`src/rtl/o_spike_tx.sv`:
```
// o_spike_tx: gathers spike indices during a timestep and presents them as one packet on frame_end.
// Define SPIKE_TX_OVF_CNT_EN to add the dropped-spike counter ovf_cnt and the sticky ovf_flag.
module o_spike_tx #(
    parameter int unsigned MAX_SPIKE = 128,
    parameter int unsigned IDX_W     = 14
) (
    input  logic                       clk,
    input  logic                       rst_n,
    input  logic                       spk_valid,
    input  logic [IDX_W-1:0]           spk_index,
    output logic                       spk_ready,
    input  logic                       frame_end,
    output logic                       valid_out,
    input  logic                       ready_in,
    output logic [7:0]                 spike_num,
    output logic [IDX_W*MAX_SPIKE-1:0] spike_index_flat,
    output logic                       busy
`ifdef SPIKE_TX_OVF_CNT_EN
    ,
    output logic [15:0]                ovf_cnt,
    output logic                       ovf_flag
`endif
);
    localparam int unsigned CNT_W  = 8;
    localparam int unsigned FLAT_W = IDX_W * MAX_SPIKE;

    typedef enum logic {
        S_COLLECT = 1'b0,
        S_SEND    = 1'b1
    } state_t;

    state_t            r_state;
    state_t            w_state_nxt;
    logic [CNT_W-1:0]  r_count;
    logic [FLAT_W-1:0] r_slots;
    logic              w_full;
    logic              w_accept;
    logic              w_handshake;

    assign w_full      = (r_count == CNT_W'(MAX_SPIKE));
    assign w_accept    = (r_state == S_COLLECT) && spk_valid && !w_full;
    assign w_handshake = (r_state == S_SEND) && ready_in;

    // State register
    always_ff @(posedge clk or negedge rst_n) begin
        if (!rst_n) begin
            r_state <= S_COLLECT;
        end else begin
            r_state <= w_state_nxt;
        end
    end

    // Next state: frame_end closes the frame, downstream handshake reopens it
    always_comb begin
        w_state_nxt = r_state;
        case (r_state)
            S_COLLECT: if (frame_end) w_state_nxt = S_SEND;
            S_SEND:    if (ready_in)  w_state_nxt = S_COLLECT;
        endcase
    end

    // Slot buffer and fill count; a spike accepted alongside frame_end still lands in the packet
    always_ff @(posedge clk or negedge rst_n) begin
        if (!rst_n) begin
            r_count <= '0;
            r_slots <= '0;
        end else if (w_handshake) begin
            r_count <= '0;
            r_slots <= '0;
        end else if (w_accept) begin
            r_count <= r_count + CNT_W'(1);
            for (int unsigned i = 0; i < MAX_SPIKE; i++) begin
                if (r_count == CNT_W'(i)) begin
                    r_slots[i*IDX_W +: IDX_W] <= spk_index;
                end
            end
        end
    end

`ifdef SPIKE_TX_OVF_CNT_EN
    logic        w_drop;
    logic [15:0] r_ovf_cnt;
    logic        r_ovf_flag;

    assign w_drop = (r_state == S_COLLECT) && spk_valid && w_full;

    // Saturating drop counter with sticky flag, cleared only by reset
    always_ff @(posedge clk or negedge rst_n) begin
        if (!rst_n) begin
            r_ovf_cnt  <= '0;
            r_ovf_flag <= 1'b0;
        end else if (w_drop) begin
            r_ovf_flag <= 1'b1;
            if (r_ovf_cnt != 16'hFFFF) begin
                r_ovf_cnt <= r_ovf_cnt + 16'd1;
            end
        end
    end

    assign ovf_cnt  = r_ovf_cnt;
    assign ovf_flag = r_ovf_flag;
`endif

    assign spk_ready        = (r_state == S_COLLECT);
    assign valid_out        = (r_state == S_SEND);
    assign busy             = (r_state == S_SEND);
    assign spike_num        = r_count;
    assign spike_index_flat = r_slots;

endmodule

```
`config.mk`:
```
export PLATFORM = asap7
export DESIGN_NAME = o_spike_tx
export DESIGN_NICKNAME = d
export VERILOG_FILES = /design/src/rtl/o_spike_tx.sv
export SDC_FILE = /design/constraint.sdc
export NUM_CORES = 2
export LEC_CHECK = 0
export ABC_AREA = 1
export BUFFER_PORTS_ARGS = -buffer_cell BUFx2_ASAP7_75t_R
export CAP_MARGIN = 20
export CELL_PAD_IN_SITES_DETAIL_PLACEMENT = 2
export CELL_PAD_IN_SITES_GLOBAL_PLACEMENT = 2
export CORE_ASPECT_RATIO = 1.1
export CORE_MARGIN = 1.5
export CORE_UTILIZATION = 35
export CORNER = BC
export DETAILED_ROUTE_END_ITERATION = 16
export PLACE_DENSITY_LB_ADDON = 0.1
export SKIP_CTS_REPAIR_TIMING = 1
export SLEW_MARGIN = 10
export SYNTH_ARGS = -nofsm -noshare
export SYNTH_HDL_FRONTEND = slang
export SYNTH_SLANG_ARGS = --single-unit
```
`constraint.sdc`:
```
# times in ps, capacitances in fF
create_clock -name clk -period 250 [get_ports clk]
set_clock_uncertainty 10 [all_clocks]
set_input_delay 50 -clock clk [delete_from_list [all_inputs] [get_ports clk]]
set_output_delay 50 -clock clk [all_outputs]
set_load 1 [all_outputs]
```
==> key figures <==
Die
  – Width of the die: 62.0 um
  – Die Y: 67.9 um
  – IO Pins: 1822
  – Die area: approximately 4200 um^2
  – Core Area: 3820 um^2
  – Row count: 240
  – Initial Util: 35.1%

Clock network
  – H-tree Lvls: 3
  – CTS max path bufs: 4
  – Worst-Skew Late Latency: between 100 and 150 ps
  – CTS tree: done
  – Num CTS Buffers: 103
  – Clock slew at reported path FFs: 22 ps
  – CTS root buffer: BUFx16f
  – CTS Sinks: roughly 1800

Critical path
  – CP dominant cell by count: BUFx6f
  – WP data required: 320 ps
  – Critical path capture point type: flip-flop
  – WP buf/inv: 6
  – Delay-heaviest family, CP: buffers and inverters
  – Crit-path max FO: 21
  – Crit-path slowest cell: DFFASRHQNx1
  – Max incr delay on CP: 43 ps
  – WS Path Type: flip-flop to flip-flop
  – Startpoint Class: flip-flop
  – Critical Path AT: around 340 ps
  – Cell Chain, Critical Path: BUFx6f -> NAND2x2 -> NOR2x2 -> AOI21x1 -> BUFx6f -> BUFx12f -> BUFx6f -> BUFx3 -> BUFx12f -> NAND3x1 -> OAI21x1

Global routing
  – Grt M3 use: 32.1%
  – Gr busiest metal: M2
  – Largest net degree at the start of global routing: 116
  – Vias in the first global route: about 90000
  – M4 Resource Use GR: roughly 6.5%
  – First-pass GRT wire length: 74600 um
  – Routing usage on M2: roughly a third
  – GRT Residual Overflow: 0
  – Overall global routing resource usage: 15.4%

Place
  – DP HPWL: 45700 um
  – PortBufs: 1821
  – Dpl cells: roughly 13000
  – RePlAce Congestion: approximately 0.61

Route
  – Iter 0 DRT Violations: 2029
  – Avg WL per Cell: 4.23 um
  – Antenna viol nets, final: 0
  – TritonRoute pass-1 iters: 7
  – Routed vias/inst: a little under 8
  – Drt total wl: 57400 um
  – Drt drc: 0
  – WL M4: approximately 6600 um
  – Routed wl M3: 28500 um
  – Via count: 104365
  – Wl on M2: 20100 um

Status
  – Status: finished, violations left
  – Violated checks: negative setup slack

Cells and area
  – Ratio of cells with drive above 1 in the final layout: approximately 30%
  – Final net count: 12799
  – Filler instances: 23247
  – Final Non-Filler Cells: about 14000
  – Core Util, Final: 45.9%
  – Area delta synth->final: 30.9%
  – Diode count: 0

Yosys
  – Cell area after synthesis: 1340 um^2
  – Yosys reg bits: 1801
  – Sequential-to-total area share from yosys stat: 50.9%
  – Synthesized instance count: 8362
  – Primary FF master, synth: DFFASRHQNx1
  – Ys async rst share: 100%
  – Avg Inst Size Synth: 0.160 um^2
  – Ys Warns: 1
  – Unique masters post-synth: 27

Timing
  – Max-slew headroom: roughly a quarter
  – Fmax: 3.65 GHz
  – Worst slew pin tran: 245 ps
  – Final period utilization: 110%
  – Final hold violation count: 0
  – Post-route minimum period: ~270 ps
  – PnR worst setup slack: -23.9 ps
  – Setup Viol. Count Final: about 1700
  – Slew Limit Fails: 0
  – RSZ-0062 raised after global routing: yes

Power
  – Switching pwr: 8.19 mW
  – Sequential fraction of design power: between 20 and 30%
  – Power Dens Cells: between 10000 and 15000 nW/um^2
  – Logic pwr share: 25.3%
  – Pint: 14.6 mW
  – Net Sw Frac: 36.0%
  – Leak: 908 nW
  – Max VDD drop: ~7.4 mV
  – Clock network power share: 46.1%

Run
  – Max-cap violations: 0

Worst hold path
  – Hold Path Class: primary input to flip-flop
placed cells by master, fill, tap and decap left out, drive strengths merged:
cell,count
CKINVDC,2
OA21,2
DFFASRHQN,1801
INV,1856
OAI21,1681
AOI21,13
AO21,131
NAND2,667
XOR2,2
AND3,1
AND2,37
NAND3,1415
TIEHI,1801
BUF,3306
NOR2,144
registers in the layout (all words and copies together), names as in the netlist:
signal,count
busy,1
spike_num,8
spike_index_flat,1792
power groups by stage:
| stage | registers [mW] | logic [mW] | clock network (mW) |
|---|---|---|---|
| 2_1_floorplan | 6.66 | 3.08 | 0 |
| 3_3_place_gp | 6.66 | 5.11 | 0 |
| 3_5_place_dp | 6.67 | 5.14 | 0 |
| 4_1_cts | 6.51 | 5.15 | 10.5 |
| 5_1_grt | 6.50 | 5.95 | 10.8 |
| 6_report | 6.50 | 5.77 | 10.5 |
synth_stat cells (21+ instances only):
library cell | count | area share, %
NAND2x1 | 634 | 4.1
OAI21x1 | 1681 | 15
BUFx4f | 49 | 0.43
AO21x2 | 114 | 0.87
NAND3x1 | 1415 | 17
INVx1 | 1804 | 5.9
NOR2x1 | 56 | 0.37
BUFx3 | 341 | 2.2
NOR2x2 | 88 | 0.96
BUFx2 | 223 | 1.2
BUFx6f | 39 | 0.42
AND2x2 | 21 | 0.14
DFFASRHQNx1 | 1801 | 51
NAND2x2 | 33 | 0.36
layer usage:
| metal | vias up | share of wire [%] |
|---|---|---|
| M6 | 0 | 0 |
| M7 | - | 0 |
| M5 | 4 | 3.7 |
| M2 | 62828 | 35 |
| M4 | 1322 | 12 |
| M3 | 7307 | 50 |
| M1 | 32904 | - |
worst reg2reg max path, delay by kind of cell, from the launching register on:
| kind | cells | stage delay [ps] |
|---|---|---|
| compound gates | 2 | 27 |
| buf+inv | 6 | 114 |
| flops | 1 | 43 |
| simple gates | 3 | 58 |
layout make-up:
cell class,instances,area (um^2),area share [%]
Tap cell,722,21.1,1.20
Inverter,1818,80.2,4.57
Timing Repair Buffer,3162,305,17.3
Clock buffer,144,51.3,2.92
Clock inverter,40,4.08,0.233
Tie cell,1801,78.8,4.49
Sequential cell,1801,683,38.9
Multi-Input combinational cell,4093,533,30.4
through the flow:
step                      setup TNS, ps  total power, mW  instance area [um^2]  setup WS [ps]  hold slack, ps
after floorplan                    -767             9.74                  1420          -3.23            23.1
after global placement            -6344             11.8                  1640          -25.6            27.8
after detailed placement          -6731             11.8                  1640          -23.6            28.1
after CTS                        -37716             22.2                  1700          -65.4           -89.7
after global routing             -31782             23.3                  1760          -30.7           0.317
final                            -14062             22.8                  1760          -23.9            9.94
path summary, 6_finish.rpt:
kind / start / endpoint / slack [ps] / depth (start not counted)
worst min-delay path: spk_index[0] / spike_index_flat[1260]$_DFFE_PN0P_ / 10 / 6
min in group asynchronous: rst_n / spike_index_flat[1380]$_DFFE_PN0P_ / 28 / 5
max in group asynchronous: rst_n / spike_index_flat[1014]$_DFFE_PN0P_ / 95 / 6
worst max register to register: spike_num[1]$_DFFE_PN0P_ / spike_index_flat[355]$_DFFE_PN0P_ / -24 / 11
worst max-delay path: spike_num[1]$_DFFE_PN0P_ / spike_index_flat[355]$_DFFE_PN0P_ / -24 / 11
worst min register to register: spike_index_flat[1258]$_DFFE_PN0P_ / spike_index_flat[1258]$_DFFE_PN0P_ / 28 / 1
cell families after synthesis:
group / after synthesis / synth area share (%)
buffers and inverters: 2475 / 10.3
and+or+nand+nor: 2263 / 23.0
AOI/OAI and AO/OA: 1820 / 15.7
DFF: 1801 / 50.9
xor gates and xnor gates: 2 / 0.0239
other: 1 / 0.00326
No activity file was read; power rests on OpenSTA's default activity.
